===== src/rtl/rx_tx_pkg.sv =====
// Shared constants and types for the per-port RX/TX MAC pair.
// The CRC constants serve both the TX FCS generator and the RX FCS checker.
package rx_tx_pkg;

  localparam int          GMII_DATA_WIDTH = 8;

  localparam logic [7:0]  PREAMBLE_BYTE   = 8'h55;
  localparam logic [7:0]  SFD_BYTE        = 8'hD5;
  localparam int          PREAMBLE_LEN    = 7;

  localparam logic [31:0] CRC32_POLY      = 32'hEDB88320;
  localparam logic [31:0] CRC32_INIT      = 32'hFFFFFFFF;
  localparam logic [31:0] CRC32_RESIDUE   = 32'hDEBB20E3;

  typedef enum logic [2:0] {
    ST_IDLE,
    ST_PREAMBLE,
    ST_DATA,
    ST_PAD,
    ST_FCS,
    ST_ABORT,
    ST_IFG
  } tx_state_t;

endpackage


===== src/rtl/crc32_byte.sv =====
// One-byte step of the reflected Ethernet CRC-32, purely combinational.
// The unrolled chain shifts one bit per stage, LSB first.
module crc32_byte
  import rx_tx_pkg::*;
(
  input  logic [31:0] crc_in,
  input  logic [7:0]  data,
  output logic [31:0] crc_out
);

  logic [8:0][31:0] stage;

  assign stage[0] = crc_in ^ {24'h000000, data};

  generate
    for (genvar gi = 0; gi < 8; gi++) begin : g_bit
      assign stage[gi+1] = stage[gi][0] ? ({1'b0, stage[gi][31:1]} ^ CRC32_POLY)
                                        : {1'b0, stage[gi][31:1]};
    end
  endgenerate

  assign crc_out = stage[8];

endmodule


===== src/rtl/tx_mac_control.sv =====
// GMII transmit MAC: preamble/SFD, frame bytes, zero pad, CRC-32 FCS and
// inter-frame gap, with abort on underrun or oversize.
module tx_mac_control
  import rx_tx_pkg::*;
#(
  parameter int DATA_WIDTH      = GMII_DATA_WIDTH,
  parameter int MIN_FRAME_BYTES = 60,
  parameter int MAX_FRAME_BYTES = 1514,
  parameter int IFG_CYCLES      = 12
) (
  input  logic                  gmii_tx_clk_i,
  input  logic                  gmii_tx_rst_n,
  input  logic [DATA_WIDTH-1:0] tx_data_i,
  input  logic                  tx_valid_i,
  input  logic                  tx_last_i,
  output logic                  tx_ready_o,
  output logic [DATA_WIDTH-1:0] gmii_tx_data_o,
  output logic                  gmii_tx_en_o,
  output logic                  gmii_tx_er_o,
  output logic                  tx_busy_o,
  output logic                  frame_done_o,
  output logic                  underrun_o
);

  localparam int          IFG_W   = $clog2(IFG_CYCLES + 1);
  localparam logic [10:0] MIN_CNT = 11'(MIN_FRAME_BYTES);
  localparam logic [10:0] MAX_CNT = 11'(MAX_FRAME_BYTES);
  localparam logic [2:0]  PRE_END = 3'(PREAMBLE_LEN - 1);
  localparam logic [IFG_W-1:0] IFG_END = IFG_W'(IFG_CYCLES);

  tx_state_t             state_reg, state_next;
  logic [2:0]            pre_cnt_reg;
  logic [10:0]           byte_cnt_reg;
  logic [1:0]            fcs_cnt_reg;
  logic [IFG_W-1:0]      ifg_cnt_reg;
  logic [31:0]           crc_reg;
  logic [31:0]           crc_calc;
  logic [31:0]           crc_inv;
  logic [7:0]            crc_feed;
  logic                  crc_en;
  logic [7:0]            fcs_byte;

  logic [DATA_WIDTH-1:0] txd_reg, txd_next;
  logic                  tx_en_reg, tx_en_next;
  logic                  tx_er_reg, tx_er_next;
  logic                  done_reg, done_next;
  logic                  underrun_reg, underrun_next;

  logic                  accept;
  logic                  oversize;

  crc32_byte u_crc32_byte (
    .crc_in  (crc_reg),
    .data    (crc_feed),
    .crc_out (crc_calc)
  );

  assign accept   = (state_reg == ST_DATA) && tx_valid_i;
  assign oversize = (byte_cnt_reg == MAX_CNT);
  assign crc_inv  = ~crc_reg;

  always_comb begin
    case (fcs_cnt_reg)
      2'd0:    fcs_byte = crc_inv[7:0];
      2'd1:    fcs_byte = crc_inv[15:8];
      2'd2:    fcs_byte = crc_inv[23:16];
      default: fcs_byte = crc_inv[31:24];
    endcase
  end

  // State register
  always_ff @(posedge gmii_tx_clk_i or negedge gmii_tx_rst_n) begin
    if (!gmii_tx_rst_n) begin
      state_reg <= ST_IDLE;
    end else begin
      state_reg <= state_next;
    end
  end

  // Next-state logic
  always_comb begin
    state_next = state_reg;
    case (state_reg)
      ST_IDLE: begin
        if (tx_valid_i) state_next = ST_PREAMBLE;
      end
      ST_PREAMBLE: begin
        if (pre_cnt_reg == PRE_END) state_next = ST_DATA;
      end
      ST_DATA: begin
        if (!tx_valid_i) begin
          state_next = ST_ABORT;
        end else if (oversize) begin
          // The offending byte may itself be the last one; nothing left to drain then.
          state_next = tx_last_i ? ST_IFG : ST_ABORT;
        end else if (tx_last_i) begin
          state_next = ((byte_cnt_reg + 11'd1) < MIN_CNT) ? ST_PAD : ST_FCS;
        end
      end
      ST_PAD: begin
        if ((byte_cnt_reg + 11'd1) >= MIN_CNT) state_next = ST_FCS;
      end
      ST_FCS: begin
        if (fcs_cnt_reg == 2'd3) state_next = ST_IFG;
      end
      ST_ABORT: begin
        if (tx_valid_i && tx_last_i) state_next = ST_IFG;
      end
      ST_IFG: begin
        if (ifg_cnt_reg == IFG_END) state_next = ST_IDLE;
      end
      default: state_next = ST_IDLE;
    endcase
  end

  // Output decode: next values of the registered GMII signals and pulses
  always_comb begin
    txd_next      = '0;
    tx_en_next    = 1'b0;
    tx_er_next    = 1'b0;
    done_next     = 1'b0;
    underrun_next = 1'b0;
    crc_feed      = 8'h00;
    crc_en        = 1'b0;
    tx_ready_o    = 1'b0;
    tx_busy_o     = (state_reg != ST_IDLE);
    case (state_reg)
      ST_IDLE: begin
        if (tx_valid_i) begin
          txd_next   = DATA_WIDTH'(PREAMBLE_BYTE);
          tx_en_next = 1'b1;
        end
      end
      ST_PREAMBLE: begin
        tx_en_next = 1'b1;
        txd_next   = (pre_cnt_reg == PRE_END) ? DATA_WIDTH'(SFD_BYTE)
                                              : DATA_WIDTH'(PREAMBLE_BYTE);
      end
      ST_DATA: begin
        tx_ready_o = 1'b1;
        tx_en_next = 1'b1;
        if (accept && !oversize) begin
          txd_next = tx_data_i;
          crc_feed = tx_data_i[7:0];
          crc_en   = 1'b1;
        end else begin
          tx_er_next    = 1'b1;
          underrun_next = 1'b1;
        end
      end
      ST_PAD: begin
        tx_en_next = 1'b1;
        crc_en     = 1'b1;
      end
      ST_FCS: begin
        tx_en_next = 1'b1;
        txd_next   = DATA_WIDTH'(fcs_byte);
        done_next  = (fcs_cnt_reg == 2'd3);
      end
      ST_ABORT: begin
        tx_ready_o = 1'b1;
      end
      default: ;
    endcase
  end

  always_ff @(posedge gmii_tx_clk_i or negedge gmii_tx_rst_n) begin
    if (!gmii_tx_rst_n) begin
      pre_cnt_reg  <= '0;
      byte_cnt_reg <= '0;
      fcs_cnt_reg  <= '0;
      ifg_cnt_reg  <= '0;
      crc_reg      <= '0;
    end else begin
      pre_cnt_reg <= (state_reg == ST_PREAMBLE) ? pre_cnt_reg + 3'd1 : 3'd0;
      fcs_cnt_reg <= (state_reg == ST_FCS) ? fcs_cnt_reg + 2'd1 : 2'd0;
      ifg_cnt_reg <= (state_reg == ST_IFG) ? ifg_cnt_reg + 1'b1 : '0;
      if (state_reg == ST_IDLE) begin
        byte_cnt_reg <= '0;
        if (tx_valid_i) crc_reg <= CRC32_INIT;
      end else if (crc_en) begin
        byte_cnt_reg <= byte_cnt_reg + 11'd1;
        crc_reg      <= crc_calc;
      end
    end
  end

  always_ff @(posedge gmii_tx_clk_i or negedge gmii_tx_rst_n) begin
    if (!gmii_tx_rst_n) begin
      txd_reg      <= '0;
      tx_en_reg    <= 1'b0;
      tx_er_reg    <= 1'b0;
      done_reg     <= 1'b0;
      underrun_reg <= 1'b0;
    end else begin
      txd_reg      <= txd_next;
      tx_en_reg    <= tx_en_next;
      tx_er_reg    <= tx_er_next;
      done_reg     <= done_next;
      underrun_reg <= underrun_next;
    end
  end

  assign gmii_tx_data_o = txd_reg;
  assign gmii_tx_en_o   = tx_en_reg;
  assign gmii_tx_er_o   = tx_er_reg;
  assign frame_done_o   = done_reg;
  assign underrun_o     = underrun_reg;

endmodule

===== config.mk =====
export PLATFORM = ihp-sg13g2
export DESIGN_NAME = tx_mac_control
export DESIGN_NICKNAME = d
export VERILOG_FILES = /design/src/rtl/rx_tx_pkg.sv /design/src/rtl/crc32_byte.sv /design/src/rtl/tx_mac_control.sv
export SDC_FILE = /design/constraint.sdc
export NUM_CORES = 1
export LEC_CHECK = 0
export ABC_AREA = 1
export BUFFER_PORTS_ARGS = -buffer_cell sg13g2_buf_2
export CAP_MARGIN = 20
export CORE_ASPECT_RATIO = 1.4
export CORE_MARGIN = 20
export CORE_UTILIZATION = 60
export CTS_BUF_LIST = sg13g2_buf_4
export CTS_CLUSTER_SIZE = 6
export DETAILED_ROUTE_END_ITERATION = 12
export GPL_TIMING_DRIVEN = 0
export PLACE_DENSITY_LB_ADDON = 0.05
export SLEW_MARGIN = 20
export SYNTH_ARGS = -nofsm -noshare
export SYNTH_HDL_FRONTEND = slang
export SYNTH_SLANG_ARGS = --single-unit

===== constraint.sdc =====
create_clock -name gmii_tx_clk_i -period 2.9 [get_ports gmii_tx_clk_i]
set_input_delay 0.145 -clock gmii_tx_clk_i [delete_from_list [all_inputs] [get_ports gmii_tx_clk_i]]
set_output_delay 0.145 -clock gmii_tx_clk_i [all_outputs]
set_load 0.03 [all_outputs]

===== ihp-sg13g2_excerpts/config.mk =====
# From ihp-sg13g2/config.mk (excerpt)
# The design's config.mk overrides what is set with ?=.
export DONT_USE_CELLS += \
sg13g2_lgcp_1 \
sg13g2_sighold \
sg13g2_slgcp_1 \
sg13g2_dfrbp_2
export IO_PLACER_V ?= Metal2
export IO_PLACER_H ?= Metal3
export MIN_ROUTING_LAYER    ?= Metal2
export MAX_ROUTING_LAYER    ?= Metal5

===== ihp-sg13g2_excerpts/tech.lef =====
# From ihp-sg13g2/lef/sg13g2_tech.lef (excerpt)
LAYER Metal2
  TYPE ROUTING ;
  DIRECTION VERTICAL ;
  PITCH 0.48 ;
  WIDTH 0.20 ;
END Metal2
LAYER Metal3
  TYPE ROUTING ;
  DIRECTION HORIZONTAL ;
  PITCH 0.42 ;
  WIDTH 0.20 ;
END Metal3
LAYER Metal4
  TYPE ROUTING ;
  DIRECTION VERTICAL ;
  PITCH 0.48 ;
  WIDTH 0.20 ;
END Metal4
LAYER Metal5
  TYPE ROUTING ;
  DIRECTION HORIZONTAL ;
  PITCH 0.42 ;
  WIDTH 0.20 ;
END Metal5
# From ihp-sg13g2/lef/sg13g2_stdcell.lef (excerpt)
SITE CoreSite
  CLASS CORE ;
  SIZE 0.48 BY 3.78 ;
END CoreSite

===== ihp-sg13g2_excerpts/setRC.tcl =====
# From ihp-sg13g2/setRC.tcl (excerpt)
# Resistance in kohm and capacitance in pF, per um of wire. Final timing uses extracted values instead.
set_layer_rc -layer Metal2 -resistance 2.53519E-03 -capacitance 1.69121E-04
set_layer_rc -layer Metal3 -resistance 1.54329E-03 -capacitance 1.82832E-04
set_layer_rc -layer Metal4 -resistance 6.31424E-04 -capacitance 1.66454E-04
set_layer_rc -layer Metal5 -resistance 6.84051E-04 -capacitance 8.57431E-05
set_wire_rc -signal -resistance 2.07259E-03 -capacitance 1.73072E-04
set_wire_rc -clock -resistance 2.48603E-03 -capacitance 1.44812E-04

===== ihp-sg13g2_excerpts/cells.lib =====
/* An excerpt, not the whole library; the values are those that the flow read. Cells: for some kinds
   of gate, the type with the most total area after synthesis (run 1). It also covers part of the
   worst setup path after layout (run 1). Delay tables are given for some arcs of that path. Other
   cells, attributes and tables are omitted. */
/* ihp-sg13g2/lib/sg13g2_stdcell_typ_1p20V_25C.lib */
library (sg13g2_stdcell_typ_1p20V_25C) {
  delay_model : table_lookup;
  capacitive_load_unit (1,pf);
  leakage_power_unit : "1pW";
  time_unit : "1ns";
  voltage_unit : "1V";
  input_threshold_pct_fall : 50;
  input_threshold_pct_rise : 50;
  nom_temperature : 25;
  nom_voltage : 1.2;
  output_threshold_pct_fall : 50;
  output_threshold_pct_rise : 50;
  slew_lower_threshold_pct_fall : 20;
  slew_lower_threshold_pct_rise : 20;
  slew_upper_threshold_pct_fall : 80;
  slew_upper_threshold_pct_rise : 80;
  operating_conditions (sg13g2_stdcell_typ_1p20V_25C) {
    process : 1;
    temperature : 25;
    voltage : 1.2;
  }
  lu_table_template (TIMING_DELAY_7x7ds1) {
    variable_1 : input_net_transition;
    variable_2 : total_output_net_capacitance;
  }
  cell (sg13g2_a22oi_1) {
    area : 10.8486;
    cell_leakage_power : 138.865;
    pin (Y) {
      direction : "output";
      function : "!((A1*A2)+(B1*B2))";
    }
    pin (A1) {
      direction : "input";
      capacitance : 0.00310361;
    }
    pin (A2) {
      direction : "input";
      capacitance : 0.00309569;
    }
    pin (B1) {
      direction : "input";
      capacitance : 0.00303787;
    }
    pin (B2) {
      direction : "input";
      capacitance : 0.00301539;
    }
  }
  cell (sg13g2_and2_2) {
    area : 10.8864;
    pin (X) {
      direction : "output";
      function : "(A*B)";
      timing () {
        related_pin : "B";
        timing_sense : positive_unate;
        timing_type : combinational;
        cell_rise (TIMING_DELAY_7x7ds1) {
          index_1 ("0.0186, 0.0966, 0.174, 0.3294, 0.6408, 1.263, 2.5074");
          index_2 ("0.001, 0.0468, 0.078, 0.1296, 0.216, 0.36, 0.6");
          values ( \
            "0.0863817, 0.164218, 0.208246, 0.280281, 0.400073, 0.599395, 0.931629", \
            "0.119986, 0.198528, 0.24261, 0.314469, 0.434329, 0.633674, 0.965843", \
            "0.144608, 0.224905, 0.269037, 0.341002, 0.460875, 0.660283, 0.993076", \
            "0.181627, 0.265615, 0.309697, 0.381248, 0.500942, 0.700111, 1.03208", \
            "0.235511, 0.327055, 0.370792, 0.442369, 0.561368, 0.760781, 1.09274", \
            "0.307934, 0.414085, 0.460001, 0.531162, 0.650285, 0.849322, 1.18049", \
            "0.403586, 0.532255, 0.582371, 0.656539, 0.775702, 0.97391, 1.30546" \
          );
        }
      }
    }
    pin (A) {
      direction : "input";
      capacitance : 0.00253864;
    }
    pin (B) {
      direction : "input";
      capacitance : 0.00255322;
    }
  }
  cell (sg13g2_buf_16) {
    area : 45.36;
    pin (X) {
      direction : "output";
      function : "A";
      timing () {
        related_pin : "A";
        timing_sense : positive_unate;
        timing_type : combinational;
        cell_fall (TIMING_DELAY_7x7ds1) {
          index_1 ("0.0186, 0.0966, 0.174, 0.3294, 0.6408, 1.263, 2.5074");
          index_2 ("0.001, 0.3744, 0.624, 1.0368, 1.728, 2.88, 4.8");
          values ( \
            "0.0631229, 0.12956, 0.165312, 0.223308, 0.320019, 0.480939, 0.749005", \
            "0.100157, 0.167888, 0.203552, 0.261638, 0.358405, 0.519348, 0.78702", \
            "0.124746, 0.194519, 0.230303, 0.288416, 0.385101, 0.546034, 0.813954", \
            "0.160312, 0.234926, 0.270804, 0.328902, 0.425571, 0.586231, 0.854067", \
            "0.208986, 0.292811, 0.329244, 0.386726, 0.482565, 0.643289, 0.910704", \
            "0.26891, 0.367907, 0.406347, 0.464199, 0.560185, 0.719694, 0.985989", \
            "0.346639, 0.465055, 0.50836, 0.569306, 0.66554, 0.826143, 1.0922" \
          );
        }
      }
    }
    pin (A) {
      direction : "input";
      capacitance : 0.0170499;
    }
  }
  cell (sg13g2_dfrbpq_1) {
    area : 48.9888;
    cell_leakage_power : 510.516;
    pin (Q) {
      direction : "output";
      function : "IQ";
    }
    pin (CLK) {
      direction : "input";
      capacitance : 0.00276968;
    }
    pin (D) {
      direction : "input";
      capacitance : 0.00141962;
    }
    pin (RESET_B) {
      direction : "input";
      capacitance : 0.00508666;
    }
    ff (IQ,IQN) {
      clear : "RESET_B'";
      clocked_on : "CLK";
      next_state : "D";
    }
  }
  cell (sg13g2_nand2_1) {
    area : 7.2576;
    cell_leakage_power : 81.2456;
    pin (Y) {
      direction : "output";
      function : "!(A*B)";
    }
    pin (A) {
      direction : "input";
      capacitance : 0.00288593;
    }
    pin (B) {
      direction : "input";
      capacitance : 0.00297812;
    }
  }
  cell (sg13g2_nor2_2) {
    area : 10.8864;
    pin (Y) {
      direction : "output";
      function : "!(A+B)";
      timing () {
        related_pin : "B";
        timing_sense : negative_unate;
        timing_type : combinational;
        cell_rise (TIMING_DELAY_7x7ds1) {
          index_1 ("0.0186, 0.0966, 0.174, 0.3294, 0.6408, 1.263, 2.5074");
          index_2 ("0.001, 0.0234, 0.039, 0.0648, 0.108, 0.18, 0.3");
          values ( \
            "0.0310609, 0.0993172, 0.144975, 0.219761, 0.344584, 0.552478, 0.899323", \
            "0.0515849, 0.133242, 0.179925, 0.255235, 0.380412, 0.588677, 0.935714", \
            "0.062146, 0.161613, 0.212425, 0.289809, 0.415365, 0.623506, 0.970105", \
            "0.0767924, 0.204997, 0.266687, 0.354271, 0.486423, 0.696637, 1.04305", \
            "0.0960221, 0.26652, 0.346924, 0.456857, 0.612191, 0.839146, 1.19266", \
            "0.121341, 0.34647, 0.454533, 0.599503, 0.797765, 1.07213, 1.46405", \
            "0.153764, 0.45101, 0.594452, 0.790402, 1.05603, 1.41106, 1.90204" \
          );
        }
      }
    }
    pin (A) {
      direction : "input";
      capacitance : 0.00580332;
    }
    pin (B) {
      direction : "input";
      capacitance : 0.00560432;
    }
  }
  cell (sg13g2_xnor2_1) {
    area : 14.5152;
    cell_leakage_power : 194.767;
    pin (Y) {
      direction : "output";
      function : "!(A^B)";
    }
    pin (A) {
      direction : "input";
      capacitance : 0.00562179;
    }
    pin (B) {
      direction : "input";
      capacitance : 0.00508831;
    }
  }
}

== After elaboration in Yosys (flattened, before gate mapping) ==
Index checks and enable logic that the tools add are counted.

* Reduce and logical (&&, ||, !) cells: 12
* Add/sub/neg operators: 4
* Bitwise gates (word level): 10
* Mux-type cells: 42
* $lt $le $gt $ge: 2
* Equal/unequal tests: 19

{| class="wikitable"
|+ Operator list
! kind !! number
|-
| 32-bit 2-to-1 mux || 11
|-
| 13-bit inverter with 14-bit output || 8
|-
| 3-bit 2-to-1 mux || 11
|-
| 32-bit inverter || 1
|-
| 8-bit case mux with 4 select lines || 1
|-
| 32-bit by 8-bit bitwise XOR with 32-bit output || 1
|-
| 8-bit 2-to-1 mux || 3
|-
| 8-bit case mux with 3 select lines || 1
|-
| 11-bit 2-to-1 mux || 2
|-
| 3-bit case mux with 7 select lines || 1
|-
| 3-bit equality test, second input constant || 4
|-
| 2-bit inequality test, second input constant || 6
|-
| 11-bit by 1-bit adder with 11-bit output, second input constant || 1
|-
| 11-bit equality test, second input constant || 1
|-
| 11-bit by 6-bit >= comparator with 1-bit output, second input constant || 1
|-
| 11-bit by 6-bit < comparator with 1-bit output, second input constant || 1
|-
| 7-bit 2-to-1 mux || 1
|-
| 7-bit AND reduction || 1
|-
| 3-bit by 2-bit equality test with 1-bit output, second input constant || 2
|-
| 1-bit 2-to-1 mux || 6
|-
| 4-bit by 1-bit adder with 4-bit output, second input constant || 1
|-
| 2-bit equality test, second input constant || 2
|-
| 4-bit equality test, second input constant || 1
|-
| 2-bit 2-to-1 mux || 2
|-
| 16 further kinds || 19
|}

* Logic and storage cells: 99
* Bits in registers: 66
* Output and inout bits: 14

== Longest topological paths before layout ==
Gate-level depths: netlist (run 1).

* Depth in word-level cells: 24
* Gate-level depth with buffers: 18
* Depth with buffers taken out: 17

== Hierarchy ==
A second synthesis (run 1) with hierarchy kept.

* Cells, all modules: 489
* Area total of the unflattened synthesis: 7189.7 µm²

{| class="wikitable"
|+ Modules (own cells, without submodules)
! module !! instances !! area each (µm²) !! cells an instance !! seq. area each (µm²)
|-
| tx_mac_control || 1 || 5839.8 || 382 || 3233.3
|-
| crc32_byte || 1 || 1349.9 || 107 || 0.0
|}

== Worst setup path before layout (run 1) ==
No wires, ideal clock.

* Path type: register to register
* Start: reg state_reg[2]
* End: reg crc_reg[21]
* Clock period less this slack: 1769 ps
* Stages on the path, launching flop included: 13
* Setup time: 119 ps
* Data arrival time: 1649 ps
* Slack: 1131 ps
* Cells stage by stage: dfrbpq_1 -> buf_16 -> nor2_2 -> nand2_2 -> nor2_2 -> and2_2 -> nand2_2 -> xnor2_1 -> xnor2_1 -> xnor2_1 -> nor2b_1 -> nor3_1 -> nor2_1

* Cells in the longest elaborated chain, start to end: 20

{| class="wikitable"
|+ Ends and longest elaborated chain
! item !! line !! source
|-
| from (decl) || tx_mac_control.sv:31 || <nowiki>tx_state_t state_reg, state_next;</nowiki>
|-
| from (signal assigned) || tx_mac_control.sv:76 || <nowiki>state_reg <= state_next;</nowiki>
|-
| 3-bit by 2-bit equality test with 1-bit output || tx_mac_control.sv:58, tx_mac_control.sv:127 ||
|-
| 1-bit logical AND || tx_mac_control.sv:58 || <nowiki>assign accept = (state_reg == ST_DATA) && tx_valid_i;</nowiki>
|-
| 1-bit logical AND || tx_mac_control.sv:142 || <nowiki>if (accept && !oversize) begin</nowiki>
|-
| 8-bit 2-to-1 mux || tx_mac_control.sv:142 ||
|-
| 8-bit 2-to-1 mux || tx_mac_control.sv:127 || <nowiki>case (state_reg)</nowiki>
|-
| 32-bit by 8-bit bitwise XOR with 32-bit output || crc32_byte.sv:13 || <nowiki>assign stage[0] = crc_in ^ {24'h000000, data};</nowiki>
|-
| 32-bit 2-to-1 mux (2 in series) || crc32_byte.sv:17 || <nowiki>assign stage[gi+1] = stage[gi][0] ? ({1'b0, stage[gi][31:1]} ^ CRC32_POLY)</nowiki>
|-
| 13-bit inverter with 14-bit output (no line) || -- ||
|-
| 32-bit 2-to-1 mux (2 in series) || crc32_byte.sv:17 ||
|-
| 13-bit inverter with 14-bit output (no line) || -- ||
|-
| 32-bit 2-to-1 mux || crc32_byte.sv:17 ||
|-
| 13-bit inverter with 14-bit output (no line) || -- ||
|-
| 32-bit 2-to-1 mux (2 in series) || crc32_byte.sv:17 ||
|-
| 13-bit inverter with 14-bit output (no line) || -- ||
|-
| 32-bit 2-to-1 mux || crc32_byte.sv:17 ||
|-
| 32-bit 2-to-1 mux || tx_mac_control.sv:181 || <nowiki>end else if (crc_en) begin</nowiki>
|-
| 32-bit 2-to-1 mux || tx_mac_control.sv:178 || <nowiki>if (state_reg == ST_IDLE) begin</nowiki>
|-
| to (signal assigned) || tx_mac_control.sv:183 || <nowiki>crc_reg <= crc_calc;</nowiki>
|-
| to (decl) || tx_mac_control.sv:36 || <nowiki>logic [31:0] crc_reg;</nowiki>
|}

Parallel ways exist; a longest one is shown, timed or not. The select of a mux whose other input is x is not followed.
A chain may end at the register's enable or synchronous reset.

== Final worst setup path (run 1) ==
* Start: reg state_reg[2]
* End: reg crc_reg[22]

* Cells in the longest elaborated chain, start to end: 20

{| class="wikitable"
|+ Ends and longest elaborated chain
! item !! line
|-
| 3-bit by 2-bit equality test with 1-bit output || tx_mac_control.sv:58, tx_mac_control.sv:127
|-
| 1-bit logical AND || tx_mac_control.sv:58
|-
| 1-bit logical AND || tx_mac_control.sv:142
|-
| 8-bit 2-to-1 mux || tx_mac_control.sv:142
|-
| 8-bit 2-to-1 mux || tx_mac_control.sv:127
|-
| 32-bit by 8-bit bitwise XOR with 32-bit output || crc32_byte.sv:13
|-
| 32-bit 2-to-1 mux (2 in series) || crc32_byte.sv:17
|-
| 13-bit inverter with 14-bit output (no line) || --
|-
| 32-bit 2-to-1 mux || crc32_byte.sv:17
|-
| 13-bit inverter with 14-bit output (no line) || --
|-
| 32-bit 2-to-1 mux (2 in series) || crc32_byte.sv:17
|-
| 13-bit inverter with 14-bit output (no line) || --
|-
| 32-bit 2-to-1 mux || crc32_byte.sv:17
|-
| 13-bit inverter with 14-bit output (no line) || --
|-
| 32-bit 2-to-1 mux (2 in series) || crc32_byte.sv:17
|-
| 32-bit 2-to-1 mux || tx_mac_control.sv:181
|-
| 32-bit 2-to-1 mux || tx_mac_control.sv:178
|}

Parallel ways exist; a longest one is shown, timed or not. The select of a mux whose other input is x is not followed.

== Cells and area after synthesis (run 1), for the excerpt's cell types ==
{| class="wikitable"
|+ Instances and area
! cell !! number !! area of all instances (µm²)
|-
| dfrbpq_1 || 66 || 3233.3
|-
| xnor2_1 || 56 || 812.9
|-
| nand2_1 || 97 || 704.0
|-
| a22oi_1 || 39 || 423.1
|-
| buf_16 || 1 || 45.4
|-
| nor2_2 || 4 || 43.5
|-
| and2_2 || 1 || 10.9
|-
| types not in the excerpt (22) || 246 || 2012.2
|-
| total || 510 || 7285.2
|}

== Worst setup path after layout (run 1), arc by arc ==
Loads are pin plus wire capacitance. Wire resistance can move a delay away from a plain table lookup.

* Path type: register to register
* Launch clock arrival: 0.2803 ns

{| class="wikitable"
|+ Arc by arc
! cell !! arc !! transitions !! input wire delay (ns) !! input transition (ns) !! load capacitance (pF) !! cell delay (ns) !! output arrival (ns)
|-
| dfrbpq_1 || CLK -> Q || rise -> fall || 0.0000 || 0.0396 || 0.0173 || 0.2042 || 0.4845
|-
| buf_16 || A -> X || fall -> fall || 0.0001 || 0.0608 || 0.0328 || 0.0888 || 0.5734
|-
| nor2_2 || A -> Y || fall -> rise || 0.0005 || 0.0233 || 0.0157 || 0.0848 || 0.6587
|-
| nand2_2 || A -> Y || rise -> fall || 0.0002 || 0.0810 || 0.0202 || 0.0936 || 0.7524
|-
| nor2_2 || B -> Y || fall -> rise || 0.0001 || 0.0783 || 0.0408 || 0.1763 || 0.9289
|-
| and2_2 || B -> X || rise -> rise || 0.0003 || 0.1822 || 0.0266 || 0.1914 || 1.1206
|-
| inv_1 || A -> Y || rise -> fall || 0.0002 || 0.0720 || 0.0075 || 0.0539 || 1.1747
|-
| nand2_1 || A -> Y || fall -> rise || 0.0000 || 0.0381 || 0.0375 || 0.1363 || 1.3110
|-
| inv_1 || A -> Y || rise -> fall || 0.0002 || 0.1632 || 0.0395 || 0.1914 || 1.5026
|-
| nor2_1 || B -> Y || fall -> rise || 0.0004 || 0.1461 || 0.0031 || 0.0808 || 1.5838
|-
| buf_2 || A -> X || rise -> rise || 0.0000 || 0.0660 || 0.0299 || 0.1230 || 1.7069
|-
| buf_1 || A -> X || rise -> rise || 0.0006 || 0.0711 || 0.0467 || 0.2027 || 1.9102
|-
| inv_2 || A -> Y || rise -> fall || 0.0003 || 0.1950 || 0.0161 || 0.0818 || 1.9922
|-
| buf_1 || A -> X || fall -> fall || 0.0001 || 0.0591 || 0.0467 || 0.1775 || 2.1699
|-
| buf_2 || A -> X || fall -> fall || 0.0004 || 0.1491 || 0.0216 || 0.1420 || 2.3124
|-
| buf_1 || A -> X || fall -> fall || 0.0002 || 0.0482 || 0.0538 || 0.1879 || 2.5004
|-
| a22oi_1 || A2 -> Y || fall -> rise || 0.0012 || 0.1706 || 0.0068 || 0.1468 || 2.6484
|}

* Data arrival time: 2.6485 ns
* Data required time: 3.0433 ns
* Slack: 0.3948 ns

==> results of run 1 <==
==> how the worst max path moves through the flow <==
stage                                  start                 endpoint  slack [ns]  cells after the start
floorplan           state_reg[2]$_DFFE_PN0P_  crc_reg[21]$_DFFE_PN0P_        1.13                     12
global placement    state_reg[2]$_DFFE_PN0P_  crc_reg[21]$_DFFE_PN0P_        0.61                     12
detailed placement  state_reg[2]$_DFFE_PN0P_  crc_reg[16]$_DFFE_PN0P_        0.49                     16
CTS                 state_reg[2]$_DFFE_PN0P_  crc_reg[22]$_DFFE_PN0P_        0.44                     16
global route        state_reg[1]$_DFFE_PN0P_  crc_reg[13]$_DFFE_PN0P_        0.22                     16
finish              state_reg[2]$_DFFE_PN0P_  crc_reg[22]$_DFFE_PN0P_        0.39                     16
==> logic make-up after synthesis <==
family	share of synthesized area [%]
simple gates	23.6
buf+inv	8.17
compound gates	12.5
flops	44.4
xor+xnor	11.4
==> cells in the final DEF, fill, tap and decap left out, drive strengths merged <==
cell	synthesis	layout
a21oi	33	33
nor2	46	46
nand2	102	102
inv	69	83
and3	1	1
nand4	8	8
and2	2	2
nor4	2	2
nand2b	9	9
dfrbpq	66	66
o21ai	19	19
a221oi	1	1
nor3	11	11
nand3	17	17
nand3b	5	5
a22oi	39	39
xnor2	56	56
nor2b	8	8
buf	15	80
xor2	1	1
==> worst max-delay path: cells and delay by family, from the launching register on <==
kind / cells / cell delay, ns
DFF: 1 / 0.20
and+or+nand+nor: 6 / 0.76
AOI/OAI and AO/OA: 1 / 0.15
buffers and inverters: 9 / 1.24
==> per-stage QoR <==
step	setup slack, ns	utilization, %	cells	hold slack [ns]	instance area (um2)
floorplan	1.13	-	510	0.242	7290
global placement	0.612	65.0	535	0.273	7510
detailed placement	0.486	66.5	558	0.279	7680
CTS	0.441	69.3	589	0.0822	8000
global route	0.216	69.3	589	0.0738	8000
finish	0.395	69.3	589	0.0921	8000
==> metal layers <==
metal | global-route usage (%) | share of wire (%) | vias up | wire length, um
Metal1 | - | - | 1864 | -
Metal2 | 26.9 | 51 | 1705 | 7840
Metal3 | 12.9 | 38 | 219 | 5760
Metal4 | 1.59 | 11 | 6 | 1690
Metal5 | 0 | 0.13 | - | 20
==> area by class of cell <==
cell class	count	area share, %
Clock inverter	14	0.952
Inverter	69	4.92
Clock buffer	17	3.08
Buffer	15	2.52
Sequential cell	66	40.4
Timing Repair Buffer	48	4.92
Multi-Input combinational cell	360	43.2
==> flow_summary.json, run 1 <==
{
  "status": "finished with violations",
  "violations": "max-fanout violations",
  "grt_pass1_wl_um": 24300,
  "start_kind": "register",
  "max_stage_delay_ns": 0.20,
  "post_cts_resized": 0,
  "postRouteAntennaNets": 0,
  "crit_fanout": 8,
  "path_clk_slew_ns": 0.04,
  "fp.dieH_um": 170,
  "portBuffers": 25,
  "hold_path_end": "gmii_tx_data_o[2]$_DFF_PN0_",
  "hold_viol": 0,
  "worst_slew_pin_slew_ns": 0.391,
  "post_synth_main_area_contributors": "dfrbpq_1 (44%), xnor2_1 (11%), nand2_1 (9.7%)",
  "viasPerCell": 6.44,
  "crit_chain": "buf_16 > nor2_2 > nand2_2 > nor2_2 > and2_2 > inv_1 > nand2_1 > inv_1 > nor2_1 > buf_2 > buf_1 > inv_2 > buf_1 > buf_2 > buf_1 > a22oi_1",
  "setup_viol": 0,
  "min_path_cells": 3,
  "antenna_cells": 0,
  "finalCriticalPeriod_ns": 2.51,
  "h-tree-depth": 4,
  "hold_class": "in -> reg",
  "r2r_slack_ns": 0.39,
  "drt-initial-drc-count": 308,
  "yosysMostFrequentCell": "nand2_1",
  "syn_area_um2": 7290,
  "seqCellArea_um2": 3230,
  "crit_top_cell": "buf_1",
  "worstReg2RegEnd": "crc_reg[22]$_DFFE_PN0P_",
  "synth_common_cells": "nand2_1 (97), dfrbpq_1 (66), inv_1 (63), xnor2_1 (56), nor2_1 (42)",
  "reg2reg_from": "state_reg[2]$_DFFE_PN0P_",
  "clockRootBuffer": "buf_4",
  "slowest_stage": "dfrbpq_1",
  "syn-num-nets": 522,
  "rsz0062_at_grt": "no",
  "multiInputGateArea_um2": 3460,
  "r2r_cells": 16,
  "routedWlPerCell_um": 26.0,
  "worstHoldStart": "tx_data_i[2]",
  "die_area_um2": 22700,
  "antenna_found_initial": 0,
  "slew_headroom_pct": 84.4,
  "cts_tree": "built",
  "ctsHoldBuffers": 0,
  "place.gp.congestion": 0.481,
  "ys_types": 29,
  "skew_ns": 0.0105,
  "vias": 3794,
  "slew_violations": 0,
  "drive_above_1_share_pct": 11.4,
  "syn_avg_cell_area_um2": 14.3,
  "grt_usage_pct": 9.83,
  "path_class": "reg -> reg",
  "dp_hpwl_um": 12000,
  "worstPathArrival_ns": 2.65,
  "seq_area_frac_synth_pct": 44.4,
  "cts_setup_buffers": 0,
  "synth-seq-cells": 66,
  "required_ns": 3.04,
  "drcViolationCount": 0,
  "largest_reg_flops": 32,
  "ios": 26,
  "cap_violations": 0,
  "ys.flop_type": "dfrbpq_1",
  "yosysWarningCount": 1,
  "wl_um": 15300,
  "tap-cell-count": 0,
  "fmax_mhz": 399,
  "first_pass_iters": 5,
  "die_w_um": 133,
  "numCtsBuffers": 17,
  "end_kind": "register",
  "grt_max_degree": 17,
  "drv_fanout": 1,
  "clock_path_buffers": 2,
  "fp.coreArea_um2": 11600,
  "overflow": 0,
  "synth.top_cell.area_share_pct": 44.4,
  "synth_cells": 510,
  "grt_pass1_vias": 3600,
  "clock_latency_ns": 0.29,
  "area_growth_syn_to_layout_pct": 9.84,
  "fillers": 592,
  "fin_crit_sh_pct": 86.4,
  "cts.sinks": 66,
  "fin_nets": 589,
  "num_rows": 33,
  "synth_area_leader_cell": "dfrbpq_1",
  "start_util_pct": 63.1,
  "fin_tns_setup_ns": 0
}
Power of run 1 is not shown: default switching activity piles up to over one toggle a cycle in this logic, so the estimate is an artifact.
==> inputs of run 2 (changes only) <==
--- a/config.mk
+++ b/config.mk
@@ -5,7 +5,6 @@
 export SDC_FILE = /design/constraint.sdc
 export NUM_CORES = 1
 export LEC_CHECK = 0
-export ABC_AREA = 1
 export BUFFER_PORTS_ARGS = -buffer_cell sg13g2_buf_2
 export CAP_MARGIN = 20
 export CORE_ASPECT_RATIO = 1.4
@@ -16,7 +15,7 @@
 export DETAILED_ROUTE_END_ITERATION = 12
 export GPL_TIMING_DRIVEN = 0
 export PLACE_DENSITY_LB_ADDON = 0.05
-export SLEW_MARGIN = 20
+export SLEW_MARGIN = 25
 export SYNTH_ARGS = -nofsm -noshare
 export SYNTH_HDL_FRONTEND = slang
 export SYNTH_SLANG_ARGS = --single-unit
==> flow_summary.json, run 2 <==
{
  "path_clk_slew_ns": 0.04,
  "viasPerCell": 6.33,
  "crit_path_end": "crc_reg[19]$_DFFE_PN0P_",
  "h-tree-depth": 4,
  "grt_pass1_wl_um": 22000,
  "synth-seq-cells": 66,
  "tap-cell-count": 0,
  "grt_pass1_vias": 3315,
  "clockRootBuffer": "buf_4",
  "dp_hpwl_um": 10600,
  "grt_max_degree": 17,
  "die_area_um2": 22600,
  "slew_violations": 0,
  "skew_ns": 0.00489,
  "cts_tree": "built",
  "fin_tns_setup_ns": 0,
  "synth_area_leader_cell": "dfrbpq_1",
  "yosysWarningCount": 1,
  "max_stage_delay_ns": 0.37,
  "r2r_slack_ns": 0.50,
  "synth_cells": 429,
  "ios": 26,
  "largest_reg_flops": 32,
  "num_rows": 33,
  "grt_usage_pct": 8.88,
  "synth_common_cells": "xnor2_1 (73), dfrbpq_1 (66), inv_1 (38), a22oi_1 (33), o21ai_1 (29)",
  "r2r_cells": 13,
  "end_kind": "register",
  "synth.top_cell.area_share_pct": 44.7,
  "drcViolationCount": 0,
  "required_ns": 3.06,
  "worstReg2RegEnd": "crc_reg[19]$_DFFE_PN0P_",
  "place.gp.congestion": 0.475,
  "fin_crit_sh_pct": 82.6,
  "path_class": "reg -> reg",
  "fin_nets": 515,
  "violations": "max-fanout violations",
  "final_cell_mix": "xnor2_1 (73), dfrbpq_1 (66), inv_1 (52)",
  "clock_latency_ns": 0.28,
  "cap_violations": 0,
  "fillers": 567,
  "hold_viol": 0,
  "clock_path_buffers": 2,
  "die_w_um": 133,
  "area_growth_syn_to_layout_pct": 10.6,
  "crit_chain": "buf_2 > buf_1 > nor4_2 > buf_4 > buf_1 > a21oi_1 > buf_4 > buf_1 > nand2_1 > xnor2_1 > xor2_1 > xnor2_1 > a22oi_1",
  "drv_fanout": 1,
  "final_common_cell": "xnor2_1",
  "hold_class": "in -> reg",
  "finalCriticalPeriod_ns": 2.40,
  "ys.flop_type": "dfrbpq_1",
  "antenna_found_initial": 0,
  "portBuffers": 24,
  "crit_fanout": 8,
  "vias": 3260,
  "rsz0062_at_grt": "no",
  "finalWorstSetupSlack_ns": 0.504,
  "syn_avg_cell_area_um2": 16.9,
  "slew_headroom_pct": 81.6,
  "fmax_mhz": 417,
  "dpl_worst_slack_ns": 0.535,
  "reg2reg_from": "byte_cnt_reg[0]$_DFFE_PN0P_",
  "setup_viol": 0,
  "numCtsBuffers": 17,
  "worstPathArrival_ns": 2.55,
  "setup.worst_path.start": "byte_cnt_reg[0]$_DFFE_PN0P_",
  "cts_setup_buffers": 0,
  "crit_top_cell": "buf_1",
  "cts.sinks": 66,
  "seq_area_frac_synth_pct": 44.7,
  "post_synth_main_area_contributors": "dfrbpq_1 (45%), xnor2_1 (15%), a22oi_1 (4.9%)",
  "postRouteAntennaNets": 0,
  "slowest_stage": "xnor2_1",
  "wl_um": 13800,
  "antenna_cells": 0,
  "fp.coreArea_um2": 11600,
  "start_kind": "register",
  "status": "finished with violations",
  "yosysMostFrequentCell": "xnor2_1",
  "overflow": 0,
  "post_cts_resized": 0,
  "routedWlPerCell_um": 26.8,
  "first_pass_iters": 4,
  "ctsHoldBuffers": 0,
  "syn_area_um2": 7240,
  "syn-num-nets": 441,
  "drt-initial-drc-count": 291,
  "drive_above_1_share_pct": 10.9,
  "ys_types": 33,
  "start_util_pct": 62.7,
  "fp.dieH_um": 170,
  "worst_slew_pin_slew_ns": 0.461
}
==> run 2: cell types whose count changed after synthesis, moves of 6 or more <==
| cell | change |
|---|---|
| a21oi_1 | -18 |
| a22oi_1 | -6 |
| buf_1 | +13 |
| inv_1 | -25 |
| mux4_1 | +8 |
| nand2_1 | -72 |
| nor2_1 | -15 |
| nor3_1 | -8 |
| o21ai_1 | +10 |
| or2_1 | +6 |
| xnor2_1 | +17 |
| xor2_1 | +19 |
==> run 2: final cells by class <==
class / count / area (um2) / share of cell area [%]
timing repair buffer: 55 / 443 / 5.53
sequential: 66 / 3230 / 40.4
clock buffer: 17 / 247 / 3.08
inverter: 38 / 207 / 2.58
buffer: 31 / 339 / 4.24
multi-input combinational: 294 / 3460 / 43.2
clock inverter: 14 / 76.2 / 0.952
==> run 2: metal layers <==
layer / up-vias / routed length (um) / global-route usage, %
Metal3: 113 / 5210 / 11.6
Metal2: 1490 / 7630 / 25.4
Metal5: - / 17 / 0
Metal1: 1654 / - / -
Metal4: 3 / 976 / 0.442
==> run 2: worst max-delay path, delay by kind of cell, from the launching register on <==
family | cells | cell delay (ns)
xor+xnor | 3 | 0.87
buf+inv | 6 | 0.77
simple gates | 2 | 0.26
flops | 1 | 0.17
compound gates | 2 | 0.17
==> run 2: how the worst min path moves through the flow <==
stage | to | from | depth (start not counted) | slack [ns]
floorplan | byte_cnt_reg[0]$_DFFE_PN0P_ | gmii_tx_rst_n | 0 | 0.24
global placement | pre_cnt_reg[0]$_DFF_PN0_ | pre_cnt_reg[0]$_DFF_PN0_ | 1 | 0.28
detailed placement | frame_done_o$_DFF_PN0_ | fcs_cnt_reg[0]$_DFF_PN0_ | 2 | 0.29
CTS | gmii_tx_data_o[7]$_DFF_PN0_ | tx_data_i[7] | 3 | 0.06
global route | gmii_tx_data_o[7]$_DFF_PN0_ | tx_data_i[7] | 3 | 0.06
finish | gmii_tx_data_o[7]$_DFF_PN0_ | tx_data_i[7] | 3 | 0.07
==> run 2: kinds of logic (layout without fill, tap and decap cells) <==
family | count (synthesis) | after routing | share of synthesized area (%)
compound gates | 84 | 84 | 11.7
xor+xnor | 93 | 93 | 18.6
buf+inv | 69 | 155 | 7.54
flops | 66 | 66 | 44.7
mux | 10 | 10 | 4.71
simple gates | 107 | 107 | 12.7
==> run 2: through the flow <==
| stage | hold slack [ns] | cells | instance area [um2] | util [%] |
|---|---|---|---|---|
| floorplan | 0.242 | 429 | 7240 | - |
| global placement | 0.281 | 453 | 7460 | 64.5 |
| global route | 0.0588 | 515 | 8010 | 69.3 |
| finish | 0.0739 | 515 | 8010 | 69.3 |
| detailed placement | 0.290 | 484 | 7680 | 66.5 |
| CTS | 0.0648 | 515 | 8010 | 69.3 |
Power of run 2 is left out for the same reason.
